[config.mk]
export PLATFORM = asap7
export DESIGN_NAME = dw_col_feeder_flat
export DESIGN_NICKNAME = d
export VERILOG_FILES = /design/src/rtl/dw_conv_pkg.sv /design/src/rtl/dw_col_feeder_if.sv /design/src/rtl/dwf_line_buffer.sv /design/src/rtl/dw_col_feeder.sv /design/src/flat_wrapper.sv
export SDC_FILE = /design/constraint.sdc
export NUM_CORES = 1
export LEC_CHECK = 0
export ABC_AREA = 1
export CAP_MARGIN = 20
export CORE_MARGIN = 0.75
export CORE_UTILIZATION = 50
export CORNER = TC
export CTS_CLUSTER_SIZE = 12
export DETAILED_ROUTE_END_ITERATION = 7
export DONT_BUFFER_PORTS = 1
export GPL_ROUTABILITY_DRIVEN = 0
export GPL_TIMING_DRIVEN = 0
export PLACE_DENSITY = 0.66
export SYNTH_ARGS = -nofsm -noshare
export SYNTH_HDL_FRONTEND = slang
export SYNTH_SLANG_ARGS = --single-unit
export TNS_END_PERCENT = 5
[constraint.sdc]
# times in ps, capacitances in fF
create_clock -name clk -period 360 [get_ports clk]
set_clock_uncertainty 5 [all_clocks]
set_input_delay 18 -clock clk [delete_from_list [all_inputs] [get_ports clk]]
set_output_delay 18 -clock clk [all_outputs]
set_load 5 [all_outputs]
[src/rtl/dw_conv_pkg.sv]
// Shared constants and FSM encoding for the depthwise 3x3 column feeder.
// The pad states are only reachable when DWF_PAD_EN is defined.
package dw_conv_pkg;

    localparam int DATA_W_DEF = 8;
    localparam int IMG_W_DEF  = 16;
    localparam int COL_W      = $clog2(IMG_W_DEF);

    typedef logic [2:0] state_t;

    localparam state_t ST_IDLE   = 3'd0;
    localparam state_t ST_STREAM = 3'd1;
    localparam state_t ST_DONE   = 3'd2;
    localparam state_t ST_PAD_L  = 3'd3;
    localparam state_t ST_PAD_R  = 3'd4;
    localparam state_t ST_FLUSH  = 3'd5;

    function automatic int col_w(input int img_w);
        return (img_w > 1) ? $clog2(img_w) : 1;
    endfunction

endpackage

[src/rtl/dw_col_feeder_if.sv]
// Pixel input stream plus column-triple output bus of the window feeder.
// The slave modport is the feeder side; master is the surrounding environment.
interface dw_col_feeder_if
    import dw_conv_pkg::*;
#(
    parameter int DATA_W = DATA_W_DEF
);
    logic                     s_valid;
    logic                     s_ready;
    logic signed [DATA_W-1:0] s_data;
    logic signed [DATA_W-1:0] out_r0_c;
    logic signed [DATA_W-1:0] out_r1_c;
    logic signed [DATA_W-1:0] out_r2_c;
    logic                     out_valid;

    modport master (
        output s_valid, s_data,
        input  s_ready, out_r0_c, out_r1_c, out_r2_c, out_valid
    );

    modport slave (
        input  s_valid, s_data,
        output s_ready, out_r0_c, out_r1_c, out_r2_c, out_valid
    );
endinterface

[src/rtl/dwf_line_buffer.sv]
// One row of pixels with a single shared address: combinational read, write on enable.
// Contents are deliberately not reset; the feeder never emits a location before writing it.
module dwf_line_buffer
    import dw_conv_pkg::*;
#(
    parameter int DATA_W = DATA_W_DEF,
    parameter int IMG_W  = IMG_W_DEF,
    parameter int AW     = col_w(IMG_W)
) (
    input  logic                     clk,
    input  logic [AW-1:0]            addr,
    input  logic                     we,
    input  logic signed [DATA_W-1:0] wdata,
    output logic signed [DATA_W-1:0] rdata
);
    logic signed [DATA_W-1:0] mem_q [IMG_W];

    assign rdata = mem_q[addr];

    always_ff @(posedge clk) begin
        if (we) begin
            mem_q[addr] <= wdata;
        end
    end
endmodule

[src/rtl/dw_col_feeder.sv]
// Raster-order pixel stream to vertically aligned column triples (rows y-1, y, y+1).
// Define DWF_PAD_EN for "same" padding: framing pad beats, top-row masking and a final flush row.
module dw_col_feeder
    import dw_conv_pkg::*;
#(
    parameter int DATA_W = DATA_W_DEF,
    parameter int IMG_W  = 16,
    parameter int IMG_H  = 16
) (
    input  logic             clk,
    input  logic             rst_n,
    input  logic             start,
    output logic             busy,
    output logic             frame_done,
    dw_col_feeder_if.slave   bus
);
    localparam int AW = col_w(IMG_W);
    localparam int RW = $clog2(IMG_H + 2);
    localparam logic [AW-1:0] COL_LAST = AW'(IMG_W - 1);
`ifdef DWF_PAD_EN
    localparam logic [RW-1:0] ROW_IN_END  = RW'(IMG_H);
    localparam logic [RW-1:0] ROW_FLUSHED = RW'(IMG_H + 1);
`else
    localparam logic [RW-1:0] ROW_LAST = RW'(IMG_H - 1);
`endif

    state_t                   state_q, state_d;
    logic [AW-1:0]            col_q, col_d;
    logic [RW-1:0]            row_q, row_d;
    logic                     s_ready_q, s_ready_d;
    logic                     busy_q, busy_d;
    logic                     frame_done_q, frame_done_d;
    logic                     out_valid_q, out_valid_d;
    logic signed [DATA_W-1:0] out_r0_q, out_r0_d;
    logic signed [DATA_W-1:0] out_r1_q, out_r1_d;
    logic signed [DATA_W-1:0] out_r2_q, out_r2_d;
    logic signed [DATA_W-1:0] lb0_rd, lb1_rd;
    logic                     accept;
    logic                     col_wrap;
    logic [AW-1:0]            col_nxt;

    assign accept   = bus.s_valid && s_ready_q;
    assign col_wrap = (col_q == COL_LAST);
    assign col_nxt  = col_wrap ? '0 : col_q + AW'(1);

    // LB0 holds row y-2, LB1 row y-1; both shift down one row on every accepted pixel.
    dwf_line_buffer #(.DATA_W(DATA_W), .IMG_W(IMG_W), .AW(AW)) u_lb0 (
        .clk   (clk),
        .addr  (col_q),
        .we    (accept),
        .wdata (lb1_rd),
        .rdata (lb0_rd)
    );

    dwf_line_buffer #(.DATA_W(DATA_W), .IMG_W(IMG_W), .AW(AW)) u_lb1 (
        .clk   (clk),
        .addr  (col_q),
        .we    (accept),
        .wdata (bus.s_data),
        .rdata (lb1_rd)
    );

    always_comb begin
        state_d      = state_q;
        col_d        = col_q;
        row_d        = row_q;
        busy_d       = busy_q;
        frame_done_d = 1'b0;
        out_valid_d  = 1'b0;
        out_r0_d     = out_r0_q;
        out_r1_d     = out_r1_q;
        out_r2_d     = out_r2_q;

        case (state_q)
            ST_IDLE: begin
                if (start) begin
                    state_d = ST_STREAM;
                    col_d   = '0;
                    row_d   = '0;
                    busy_d  = 1'b1;
                end
            end
            ST_STREAM: begin
                if (accept) begin
                    col_d = col_nxt;
                    if (col_wrap) row_d = row_q + RW'(1);
`ifdef DWF_PAD_EN
                    if (row_q >= RW'(1)) begin
                        out_valid_d = 1'b1;
                        out_r0_d    = (row_q == RW'(1)) ? '0 : lb0_rd;
                        out_r1_d    = lb1_rd;
                        out_r2_d    = bus.s_data;
                    end
                    if (col_wrap) state_d = (row_q == '0) ? ST_PAD_L : ST_PAD_R;
`else
                    if (row_q >= RW'(2)) begin
                        out_valid_d = 1'b1;
                        out_r0_d    = lb0_rd;
                        out_r1_d    = lb1_rd;
                        out_r2_d    = bus.s_data;
                    end
                    if (col_wrap && row_q == ROW_LAST) state_d = ST_DONE;
`endif
                end
            end
`ifdef DWF_PAD_EN
            ST_PAD_L: begin
                out_valid_d = 1'b1;
                out_r0_d    = '0;
                out_r1_d    = '0;
                out_r2_d    = '0;
                state_d     = (row_q == ROW_IN_END) ? ST_FLUSH : ST_STREAM;
            end
            ST_PAD_R: begin
                out_valid_d = 1'b1;
                out_r0_d    = '0;
                out_r1_d    = '0;
                out_r2_d    = '0;
                state_d     = (row_q == ROW_FLUSHED) ? ST_DONE : ST_PAD_L;
            end
            // Last output row has no row below it; read the buffers out without input.
            ST_FLUSH: begin
                out_valid_d = 1'b1;
                out_r0_d    = lb0_rd;
                out_r1_d    = lb1_rd;
                out_r2_d    = '0;
                col_d       = col_nxt;
                if (col_wrap) begin
                    row_d   = row_q + RW'(1);
                    state_d = ST_PAD_R;
                end
            end
`endif
            ST_DONE: begin
                frame_done_d = 1'b1;
                busy_d       = 1'b0;
                state_d      = ST_IDLE;
            end
            default: state_d = ST_IDLE;
        endcase

        s_ready_d = (state_d == ST_STREAM);
    end

    always_ff @(posedge clk or negedge rst_n) begin
        if (!rst_n) begin
            state_q      <= ST_IDLE;
            col_q        <= '0;
            row_q        <= '0;
            s_ready_q    <= 1'b0;
            busy_q       <= 1'b0;
            frame_done_q <= 1'b0;
            out_valid_q  <= 1'b0;
            out_r0_q     <= '0;
            out_r1_q     <= '0;
            out_r2_q     <= '0;
        end else begin
            state_q      <= state_d;
            col_q        <= col_d;
            row_q        <= row_d;
            s_ready_q    <= s_ready_d;
            busy_q       <= busy_d;
            frame_done_q <= frame_done_d;
            out_valid_q  <= out_valid_d;
            out_r0_q     <= out_r0_d;
            out_r1_q     <= out_r1_d;
            out_r2_q     <= out_r2_d;
        end
    end

    assign bus.s_ready   = s_ready_q;
    assign bus.out_valid = out_valid_q;
    assign bus.out_r0_c  = out_r0_q;
    assign bus.out_r1_c  = out_r1_q;
    assign bus.out_r2_c  = out_r2_q;
    assign busy          = busy_q;
    assign frame_done    = frame_done_q;
endmodule

[src/flat_wrapper.sv]
// flat-port wrapper written by rule: the top's interface ports become plain ports
module dw_col_feeder_flat import dw_conv_pkg::*;
#(
    parameter int DATA_W = DATA_W_DEF,
    parameter int IMG_W  = 16,
    parameter int IMG_H  = 16
)
  (clk, rst_n, start, busy, frame_done, bus_s_valid, bus_s_data, bus_s_ready, bus_out_r0_c, bus_out_r1_c, bus_out_r2_c, bus_out_valid);
  dw_col_feeder_if #(.DATA_W(DATA_W)) bus_i ();
  input  logic clk;
  input  logic rst_n;
  input  logic start;
  output logic busy;
  output logic frame_done;
  input wire logic [$bits(bus_i.s_valid)-1:0] bus_s_valid;
  input wire logic [$bits(bus_i.s_data)-1:0] bus_s_data;
  output wire logic [$bits(bus_i.s_ready)-1:0] bus_s_ready;
  output wire logic [$bits(bus_i.out_r0_c)-1:0] bus_out_r0_c;
  output wire logic [$bits(bus_i.out_r1_c)-1:0] bus_out_r1_c;
  output wire logic [$bits(bus_i.out_r2_c)-1:0] bus_out_r2_c;
  output wire logic [$bits(bus_i.out_valid)-1:0] bus_out_valid;
  assign bus_i.s_valid = bus_s_valid;
  assign bus_i.s_data = bus_s_data;
  assign bus_s_ready = bus_i.s_ready;
  assign bus_out_r0_c = bus_i.out_r0_c;
  assign bus_out_r1_c = bus_i.out_r1_c;
  assign bus_out_r2_c = bus_i.out_r2_c;
  assign bus_out_valid = bus_i.out_valid;
  dw_col_feeder #(.DATA_W(DATA_W), .IMG_W(IMG_W), .IMG_H(IMG_H)) u_core (.clk(clk), .rst_n(rst_n), .start(start), .busy(busy), .frame_done(frame_done), .bus(bus_i));
endmodule
==> results of run 1 <==
## registers in the layout, summed over array words and instances (netlist names)
register / cells
u_core.u_lb0.mem_q: 128
u_core.u_lb1.mem_q: 128
u_core.bus.out_r0_c: 8
u_core.bus.out_r1_c: 8
u_core.bus.out_r2_c: 8
u_core.row_q: 5
u_core.col_q: 4
u_core.state_q: 2
u_core.bus.out_valid: 1
u_core.busy: 1
u_core.frame_done: 1
## path summary, 6_finish.rpt
kind | start | end | slack, ps | depth (start not counted)
hold reg to reg | u_core.row_q[1]$_DFFE_PN0P_ | u_core.row_q[1]$_DFFE_PN0P_ | 58 | 1
hold / removal | rst_n | u_core.busy$_DFFE_PN0P_ | 5 | 5
min in group clk | bus_s_data[6] | u_core.u_lb1.mem_q[13][6]$_DFFE_PP_ | 8 | 5
setup / recovery | u_core.col_q[0]$_DFFE_PN0P_ | u_core.bus.out_r1_c[6]$_DFFE_PN0P_ | 22 | 9
max in group asynchronous | rst_n | u_core.col_q[1]$_DFFE_PN0P_ | 303 | 5
setup reg to reg | u_core.col_q[0]$_DFFE_PN0P_ | u_core.bus.out_r1_c[6]$_DFFE_PN0P_ | 22 | 9
## power breakdown
part / switching [uW] / internal (uW) / total (uW) / leakage (uW)
clock network: 357 / 475 / 833 / 0.0123
logic: 1990 / 1320 / 3320 / 0.109
registers: 303 / 1850 / 2150 / 0.0651
## worst max-delay path: stages (launching register included)
cell,delay (ps)
DFFASRHQNx1,77
BUFx12f,32
BUFx4f,29
OR2x2,27
AOI21x1,14
OAI21x1,19
NAND2x2,20
NOR2x2,27
BUFx6f,33
AOI21x1,17
## layout make-up
class / count / area (um^2) / share of cell area [%]
Inverter: 169 / 7.60 / 3.18
Sequential cell: 294 / 89.1 / 37.3
Tie cell: 38 / 1.66 / 0.696
Clock buffer: 66 / 9.42 / 3.94
Clock inverter: 1 / 0.0729 / 0.0305
Multi-Input combinational cell: 1089 / 109 / 45.4
Tap cell: 154 / 4.49 / 1.88
Timing Repair Buffer: 66 / 4.81 / 2.01
Buffer: 127 / 13.2 / 5.54
## what timing repair did
action                     4_1_cts  5_1_grt
hold endpoints to repair       186        6
setup endpoints to repair        0        0
hold buffers                    62        4
## cells in the mapped netlist (3+ instances only)
cell type    number
BUFx6f           23
NOR2x1          278
DFFHQNx1        256
OAI21x1          82
AOI22x1          17
AOI21x1         240
OA21x2           52
BUFx4f            7
BUFx5             3
INVx1           161
DFFASRHQNx1      38
NAND2x2          11
NOR2x2           12
NOR3x1            8
OR2x2            56
BUFx12f           7
AND3x1           25
AND2x2           64
AO21x1          146
BUFx2            51
NAND2x1          93
INVx2             6
BUFx3            35
## routing by layer
metal / vias up / global-route usage (%) / routed length [um]
M1: 5611 / - / -
M2: 8220 / 30.0 / 2040
M3: 756 / 25.3 / 2510
M4: 96 / 2.40 / 440
M5: 0 / 2.21 / 113
M6: 0 / 0 / 0
M7: - / 0 / 0
## cells by family after synthesis
kind of cell	count (synthesis)	share of synthesized area, %
DFF	294	40.8
other	1	0.0200
buffers and inverters	296	9.54
and+or+nand+nor	551	23.0
AOI/OAI and AO/OA	538	26.7
## through the flow
stage / utilization, % / hold WS, ps
CTS: 54.9 / 0.691
global placement: 51.7 / -7.62
floorplan: - / -8.16
detailed placement: 51.7 / -7.75
global route: 55.0 / 0.199
finish: 55.0 / 4.76
==> flow_metrics.tcl, run 1 <==
set metrics [dict create \
    synth_cells 1680 \
    setup_ws_ps 22.0 \
    netlist.area_leader.share_pct 34.2 \
    dp_hpwl_mm 3.57 \
    synthTopCellsByArea "DFFHQNx1, AOI21x1, NOR2x1" \
    final_cell_mix "NOR2x1, DFFHQNx1, AOI21x1" \
    drc_errors 0 \
    cts_resized 0 \
    grt_pass1_vias 13100 \
    peakVddDrop_uv 7010 \
    clk_path_buf_depth 3 \
    finalMaxSlewViolations 0 \
    drv_cap 0 \
    fin_cells 2004 \
    total_power_uw 6300 \
    relSlewSlack_pct 47.5 \
    cts_buffers 38 \
    grt.overflow.total 0 \
    fmax_mhz 2960 \
    grt_setup_unrepaired "false" \
    core_area_um2 434 \
    grt_max_degree 39 \
    firstDrtPassIters 4 \
    die_h_um 22.4 \
    clock_latency_ps 101 \
    post-cts-setup-buffer-count 0 \
    row_count 77 \
    dp_slack_ps 25.6 \
    end_kind "register" \
    ys.flop_type "DFFHQNx1" \
    io_pins 40 \
    ant_nets 0 \
    placed_cell_area_um2 225 \
    drt-vias-per-instance 7.33 \
    ctsRootBufferMaster "BUFx4" \
    finalWirelength_mm 5.10 \
    worst-path-max-fanout 10 \
    first_iter_violations 207 \
    yosys_warnings 1 \
    netlist_area_um2 218 \
    cts_tree "built" \
    wl_per_cell_um 2.54 \
    final_nets 1835 \
    worst_slew_pin_slew_ps 168 \
    power_density_mw_per_mm2 26400 \
    fin_area_um2 239 \
    async_flop_share_pct 12.9 \
    final_hold_viol_count 0 \
    worst-endpoint-arrival_ps 414 \
    dieArea_um2 502 \
    leakagePower_uw 0.186 \
    avgSynthCellArea_um2 0.130 \
    die_width_um 22.4 \
    grt_pass1_wl_mm 7.64 \
    period_needed_ps 338 \
    io_buffers 0 \
    num_vias 14700 \
    required_ps 436 \
    synth_largest_area_cell "DFFHQNx1" \
    grt.total_usage_pct 12.3 \
    nFillCells 2338 \
    syn_to_final_growth_pct 9.34 \
    final_common_cell "NOR2x1" \
    worstHoldPathType "input port to async pin" \
    antenna_cells 0 \
    outcome "complete, no violations" \
    worstSetupStartpointType "register" \
    dpl.cell_count 1871 \
    path_class "register to register" \
    cts.sinks 294 \
    finalSetupViolations 0 \
    initial_core_util_pct 50.3 \
    post-route-period-util_pct 93.9 \
    synth_cell_types 32 \
    htreeDepth 2 \
    tns_ps 0 \
    seq_area_frac_synth_pct 40.8 \
    post_route_cells_drive_above_1_share_pct 25.1 \
    path_clk_slew_ps 16 \
    ys_ff_latch 294 \
]
(Power assumes the default switching activity.)
==> inputs of run 2 (changes only) <==
--- a/config.mk
+++ b/config.mk
@@ -15,7 +15,7 @@
 export DONT_BUFFER_PORTS = 1
 export GPL_ROUTABILITY_DRIVEN = 0
 export GPL_TIMING_DRIVEN = 0
-export PLACE_DENSITY = 0.66
+export PLACE_DENSITY = 0.68
 export SYNTH_ARGS = -nofsm -noshare
 export SYNTH_HDL_FRONTEND = slang
 export SYNTH_SLANG_ARGS = --single-unit
==> constraint.sdc (replaced) <==
# times in ps, capacitances in fF
create_clock -name clk -period 310 [get_ports clk]
set_clock_uncertainty 5 [all_clocks]
set_input_delay 15.5 -clock clk [delete_from_list [all_inputs] [get_ports clk]]
set_output_delay 15.5 -clock clk [all_outputs]
set_load 5 [all_outputs]
==> run 2 against run 1 <==
The flow now finishes with violations (setup timing). Total power rose by 19%. Non-clock buffer count rose by 11. Routed wire length rose by 2.2%. Maximum frequency rose by 8.0%. Critical endpoint unchanged. Largest cell class unchanged. Highest routed layer is now M6.
==> flow_metrics.tcl, run 2 (same netlist as run 1, synthesis figures left out) <==
set metrics [dict create \
    die_width_um 22.4 \
    firstDrtPassIters 4 \
    initial_core_util_pct 50.3 \
    timing.rr.end "u_core.bus.out_r1_c[6]$_DFFE_PN0P_" \
    critical_path_cell_count 11 \
    io_buffers 0 \
    final_nets 1845 \
    dieArea_um2 502 \
    total_power_uw 7480 \
    cpPeakStageDelay_ps 56 \
    cp_slowest_cell "DFFASRHQNx1" \
    outcome "finished with violations" \
    row_count 77 \
    first_iter_violations 219 \
    drc_errors 0 \
    cts_buffers 37 \
    dp_hpwl_mm 3.55 \
    ctsRootBufferMaster "BUFx4" \
    violations "setup timing" \
    path_clk_slew_ps 15 \
    leakagePower_uw 0.191 \
    num_vias 14800 \
    busiest_layer "M2" \
    cts_tree "built" \
    r2r_start "u_core.col_q[0]$_DFFE_PN0P_" \
    post_route_cells_drive_above_1_share_pct 25.8 \
    cts.sinks 294 \
    wl_per_cell_um 2.59 \
    cp_common_cell "AOI21x1" \
    final_common_cell "NOR2x1" \
    grt.overflow.total 0 \
    use_m4_pct 2.54 \
    clock_latency_ps 100 \
    grt_max_degree 39 \
    critPathBufInv 5 \
    grt_pass1_wl_mm 7.77 \
    cp_top_family "buffers and inverters" \
    worst-path-max-fanout 5 \
    syn_to_final_growth_pct 10.4 \
    end_kind "register" \
    die_h_um 22.4 \
    drv_cap 0 \
    grt_use_m3_pct 26.1 \
    grt_use_m2_pct 29.5 \
    relSlewSlack_pct 44.1 \
    final_hold_viol_count 0 \
    path_cells "BUFx3 > BUFx12 > INVx6 > BUFx4f > NAND2x1 > AOI21x1 > OAI21x1 > NAND2x2 > NOR2x2 > BUFx6f > AOI21x1" \
    ff2ff_path_depth 11 \
    reg_top3 "u_core.u_lb0.mem_q (128), u_core.u_lb1.mem_q (128)" \
    grt.total_usage_pct 12.5 \
    drt-vias-per-instance 7.38 \
    worst_slew_pin_slew_ps 179 \
    io_pins 40 \
    finalSetupViolations 7 \
    ant_nets 0 \
    worst-endpoint-arrival_ps 386 \
    core_area_um2 434 \
    worstSetupStartpointType "register" \
    nFillCells 2242 \
    post-route-period-util_pct 101 \
    htreeDepth 2 \
    peakVddDrop_uv 8810 \
    antenna_cells 0 \
    fin_util_pct 55.5 \
    worstHoldPathType "input port to register" \
    power_density_mw_per_mm2 31000 \
    period_needed_ps 313 \
    finalWirelength_mm 5.21 \
    final_cell_mix "NOR2x1, DFFHQNx1, AOI21x1" \
    clk_path_buf_depth 3 \
    hold_start "bus_s_data[6]" \
    grt_pass1_vias 13400 \
    required_ps 383 \
    grt_setup_unrepaired "true" \
    path_class "register to register" \
    fmax_mhz 3200 \
    crit_start "u_core.col_q[0]$_DFFE_PN0P_" \
    endpoint "u_core.bus.out_r1_c[6]$_DFFE_PN0P_" \
    setup_ws_ps -2.89 \
    finalMaxSlewViolations 0 \
    r2r_slack_ps -3 \
]
[run 2: worst min-delay path by stage]
| stage | endpoint | slack, ps | cells after the start |
|---|---|---|---|
| detailed placement | u_core.row_q[0]$_DFFE_PN0P_ | -10 | 0 |
| finish | u_core.u_lb1.mem_q[15][6]$_DFFE_PP_ | 7 | 5 |
| global placement | u_core.row_q[0]$_DFFE_PN0P_ | -10 | 0 |
| floorplan | u_core.bus.out_r0_c[0]$_DFFE_PN0P_ | -11 | 0 |
| CTS | u_core.u_lb1.mem_q[14][3]$_DFFE_PP_ | 0.9 | 5 |
| global route | u_core.u_lb1.mem_q[14][3]$_DFFE_PP_ | -0.4 | 5 |
[run 2: through the flow]
stage	cells	TNS (ps)	worst slack (ps)	instance area [um^2]	hold slack (ps)
floorplan	1717	0	23.6	220	-10.7
global placement	1871	-1535	-26.2	225	-10.1
detailed placement	1871	-1574	-28.4	225	-10.2
CTS	2005	-0.0396	-0.0396	240	0.945
global route	2011	-413	-9.22	241	-0.382
finish	2011	-10.9	-2.89	241	6.76
[run 2: power by group]
group          internal, uW  switching, uW  total, uW
Sequential             2150            351       2500
Combinational          1690           2390       4070
Clock                   498            407        905
[run 2: layout make-up]
cell class                 instances  area, um^2  area share [%]
buffer                           124        14.0            5.82
clock buffer                      62        8.53            3.54
clock inverter                     1      0.0729          0.0302
inverter                         169        7.73            3.20
multi-input combinational       1089         109            45.1
sequential                       294        89.1            36.9
tap                              154        4.49            1.86
tie                               38        1.66           0.689
timing repair buffer              80        6.93            2.87
[run 2: layer usage]
| layer | up-vias | wire length, um |
|---|---|---|
| M7 | - | 0 |
| M6 | 0 | 2 |
| M5 | 2 | 130 |
| M4 | 107 | 477 |
| M3 | 797 | 2600 |
| M2 | 8309 | 2010 |
| M1 | 5628 | - |
[run 2: worst register-to-register path: cells and delay by family (launching register included)]
kind | cells | stage delay [ps]
flip-flops | 1 | 56
AND/OR/NAND/NOR | 3 | 51
buffers and inverters | 5 | 128
AO/OA/AOI/OAI | 3 | 51
[run 2: timing repair]
action / CTS / global route
hold buffers: 53 / 3
setup buffers: 14 / 3
gates resized for setup: 27 / 45
gates cloned: 5 / 2
pin swaps: 12 / 12
endpoints found under the hold margin: 187 / 5
setup endpoints to repair: 88 / 160
==> inputs of run 3 (changes only) <==
--- a/config.mk
+++ b/config.mk
@@ -15,7 +15,8 @@
 export DONT_BUFFER_PORTS = 1
 export GPL_ROUTABILITY_DRIVEN = 0
 export GPL_TIMING_DRIVEN = 0
-export PLACE_DENSITY = 0.68
+export PLACE_DENSITY = 0.66
+export SETUP_SLACK_MARGIN = 40.0
 export SYNTH_ARGS = -nofsm -noshare
 export SYNTH_HDL_FRONTEND = slang
 export SYNTH_SLANG_ARGS = --single-unit
==> constraint.sdc (replaced) <==
# times in ps, capacitances in fF
create_clock -name clk -period 394 [get_ports clk]
set_clock_uncertainty 5 [all_clocks]
set_input_delay 19.7 -clock clk [delete_from_list [all_inputs] [get_ports clk]]
set_output_delay 19.7 -clock clk [all_outputs]
set_load 5 [all_outputs]
==> run 3 against run 2 <==
The flow now finishes without violations. Maximum frequency fell by 7.5%. Combinational power fell by 26%. Cell area fell by 1.1%. Total power fell by 23%. Register-to-register slack improved by 58 ps. Via count fell by 0.84%. Die area did not move. Sequential share of layout area rose by 0.40 points.
==> flow_metrics.tcl, run 3 (same netlist as run 1, synthesis figures left out) <==
set metrics [dict create \
    outcome "complete, no violations" \
    leakagePower_uw 0.186 \
    worstHoldPathType "input port to async pin" \
    cts_tree "built" \
    cp_slowest_cell "DFFASRHQNx1" \
    ant_nets 0 \
    path_cells "BUFx12f > BUFx4f > OR2x2 > AOI21x1 > OAI21x1 > NAND2x2 > NOR2x2 > BUFx6f > AOI21x1" \
    grt_setup_unrepaired "false" \
    wl_per_cell_um 2.55 \
    io_pins 40 \
    wl_m4_um 423 \
    endpoint "u_core.u_lb0.mem_q[7][7]$_DFFE_PP_" \
    nFillCells 2347 \
    first_iter_violations 214 \
    worstSetupStartpointType "register" \
    cp_common_cell "AOI21x1" \
    critPathBufInv 3 \
    drt-vias-per-instance 7.36 \
    cts.sinks 294 \
    clk_path_buf_depth 3 \
    cts_buffers 38 \
    combPwrFrac_pct 52.6 \
    worst-endpoint-arrival_ps 416 \
    htreeDepth 2 \
    grt_max_degree 39 \
    crit_start "u_core.col_q[0]$_DFFE_PN0P_" \
    syn_to_final_growth_pct 9.21 \
    final_nets 1831 \
    num_vias 14700 \
    period_needed_ps 338 \
    wl_m3_mm 2.51 \
    r2r_slack_ps 56 \
    drv_cap 0 \
    grt_pass1_vias 13100 \
    grt_pass1_wl_mm 7.64 \
    worst-path-max-fanout 10 \
    path_clk_slew_ps 16 \
    fmax_mhz 2950 \
    cpPeakStageDelay_ps 76 \
    core_area_um2 434 \
    ctsHoldBuffers 62 \
    drc_errors 0 \
    clock_latency_ps 101 \
    p_sw_share_pct 42.1 \
    final_cell_mix "NOR2x1, DFFHQNx1, AOI21x1" \
    critical_path_cell_count 9 \
    reg_top3 "u_core.u_lb0.mem_q (128), u_core.u_lb1.mem_q (128)" \
    ff2ff_path_depth 9 \
    end_kind "register" \
    dieArea_um2 502 \
    power_frac_seq_pct 34.2 \
    p_int_uw 3330 \
    grt.overflow.total 0 \
    whs_ps 6.52 \
    finalWirelength_mm 5.11 \
    finalSetupViolations 0 \
    die_width_um 22.4 \
    firstDrtPassIters 4 \
    final_common_cell "NOR2x1" \
    dp_hpwl_mm 3.57 \
    ctsRootBufferMaster "BUFx4" \
    io_buffers 0 \
    peakVddDrop_uv 6410 \
    cts_resized 0 \
    tns_ps 0 \
    post-cts-setup-buffer-count 0 \
    timing.rr.end "u_core.u_lb0.mem_q[7][7]$_DFFE_PP_" \
    post-route-period-util_pct 85.9 \
    fin_cells 2000 \
    relSlewSlack_pct 47.4 \
    finalMaxSlewViolations 0 \
    final_hold_viol_count 0 \
    die_h_um 22.4 \
    power_density_mw_per_mm2 24100 \
    r2r_start "u_core.col_q[0]$_DFFE_PN0P_" \
    post_route_cells_drive_above_1_share_pct 25.0 \
    clockPowerShare_pct 13.2 \
    worst_slew_pin_slew_ps 168 \
    grt.total_usage_pct 12.3 \
    setup_ws_ps 55.6 \
    power_switching_uw 2420 \
    dp_slack_ps 59.6 \
    path_class "register to register" \
    required_ps 472 \
    antenna_cells 0 \
    initial_core_util_pct 50.3 \
    dpl.cell_count 1871 \
    cp_top_family "buffers and inverters" \
    row_count 77 \
    wl_m2_mm 2.06 \
]
## run 3: cell types whose count changed in the layout (fill, tap and decap cells not counted), sizes merged
cell | before | now
BUF | 266 | 255
## run 3: stage by stage
step           total power (uW)  instance area (um^2)  utilization [%]
2_1_floorplan              4580                   220                -
3_3_place_gp               4960                   225             51.7
3_5_place_dp               4970                   225             51.7
4_1_cts                    5770                   239             54.9
5_1_grt                    5960                   239             54.9
6_report                   5760                   239             54.9
## run 3: layout make-up
| cell class | instances | area [um^2] | area share [%] |
|---|---|---|---|
| flip-flops and latches | 294 | 89.1 | 37.3 |
| well taps | 154 | 4.49 | 1.88 |
| inverters | 169 | 7.60 | 3.18 |
| plain buffers | 127 | 13.2 | 5.55 |
| repair buffers | 62 | 4.52 | 1.89 |
| clock inverters | 1 | 0.0729 | 0.0306 |
| multi-input cells | 1089 | 109 | 45.5 |
| tie cells | 38 | 1.66 | 0.697 |
| clock buffers | 66 | 9.42 | 3.95 |
## run 3: how the worst min path moves through the flow
stage	depth (start not counted)	start	endpoint	slack (ps)
final	5	rst_n	u_core.busy$_DFFE_PN0P_	7
after global routing	5	bus_s_data[1]	u_core.u_lb1.mem_q[13][1]$_DFFE_PP_	0.4
after detailed placement	0	rst_n	u_core.busy$_DFFE_PN0P_	-6
after global placement	0	rst_n	u_core.busy$_DFFE_PN0P_	-6
after floorplan	0	rst_n	u_core.bus.out_r0_c[0]$_DFFE_PN0P_	-6
after CTS	5	rst_n	u_core.row_q[4]$_DFFE_PN0P_	2
## run 3: worst register-to-register path, delay by kind of cell, from the launching register on
kind	cells	stage delay [ps]
flops	1	76
compound gates	3	50
buf+inv	3	106
simple gates	3	82
## run 3: power by group through the flow
stage               clock network, uW  registers (uW)  logic [uW]
floorplan                           0            1970        2610
global placement                    0            2000        2960
detailed placement                  0            2000        2980
CTS                               767            1970        3030
global route                      799            2000        3160
finish                            761            1970        3030
## run 3: metal layers
layer / share of wire (%) / track usage [%]
M2: 40 / 30.0
M6: 0 / 0
M3: 49 / 25.3
M5: 2.3 / 2.21
M4: 8.3 / 2.40
M7: 0 / 0
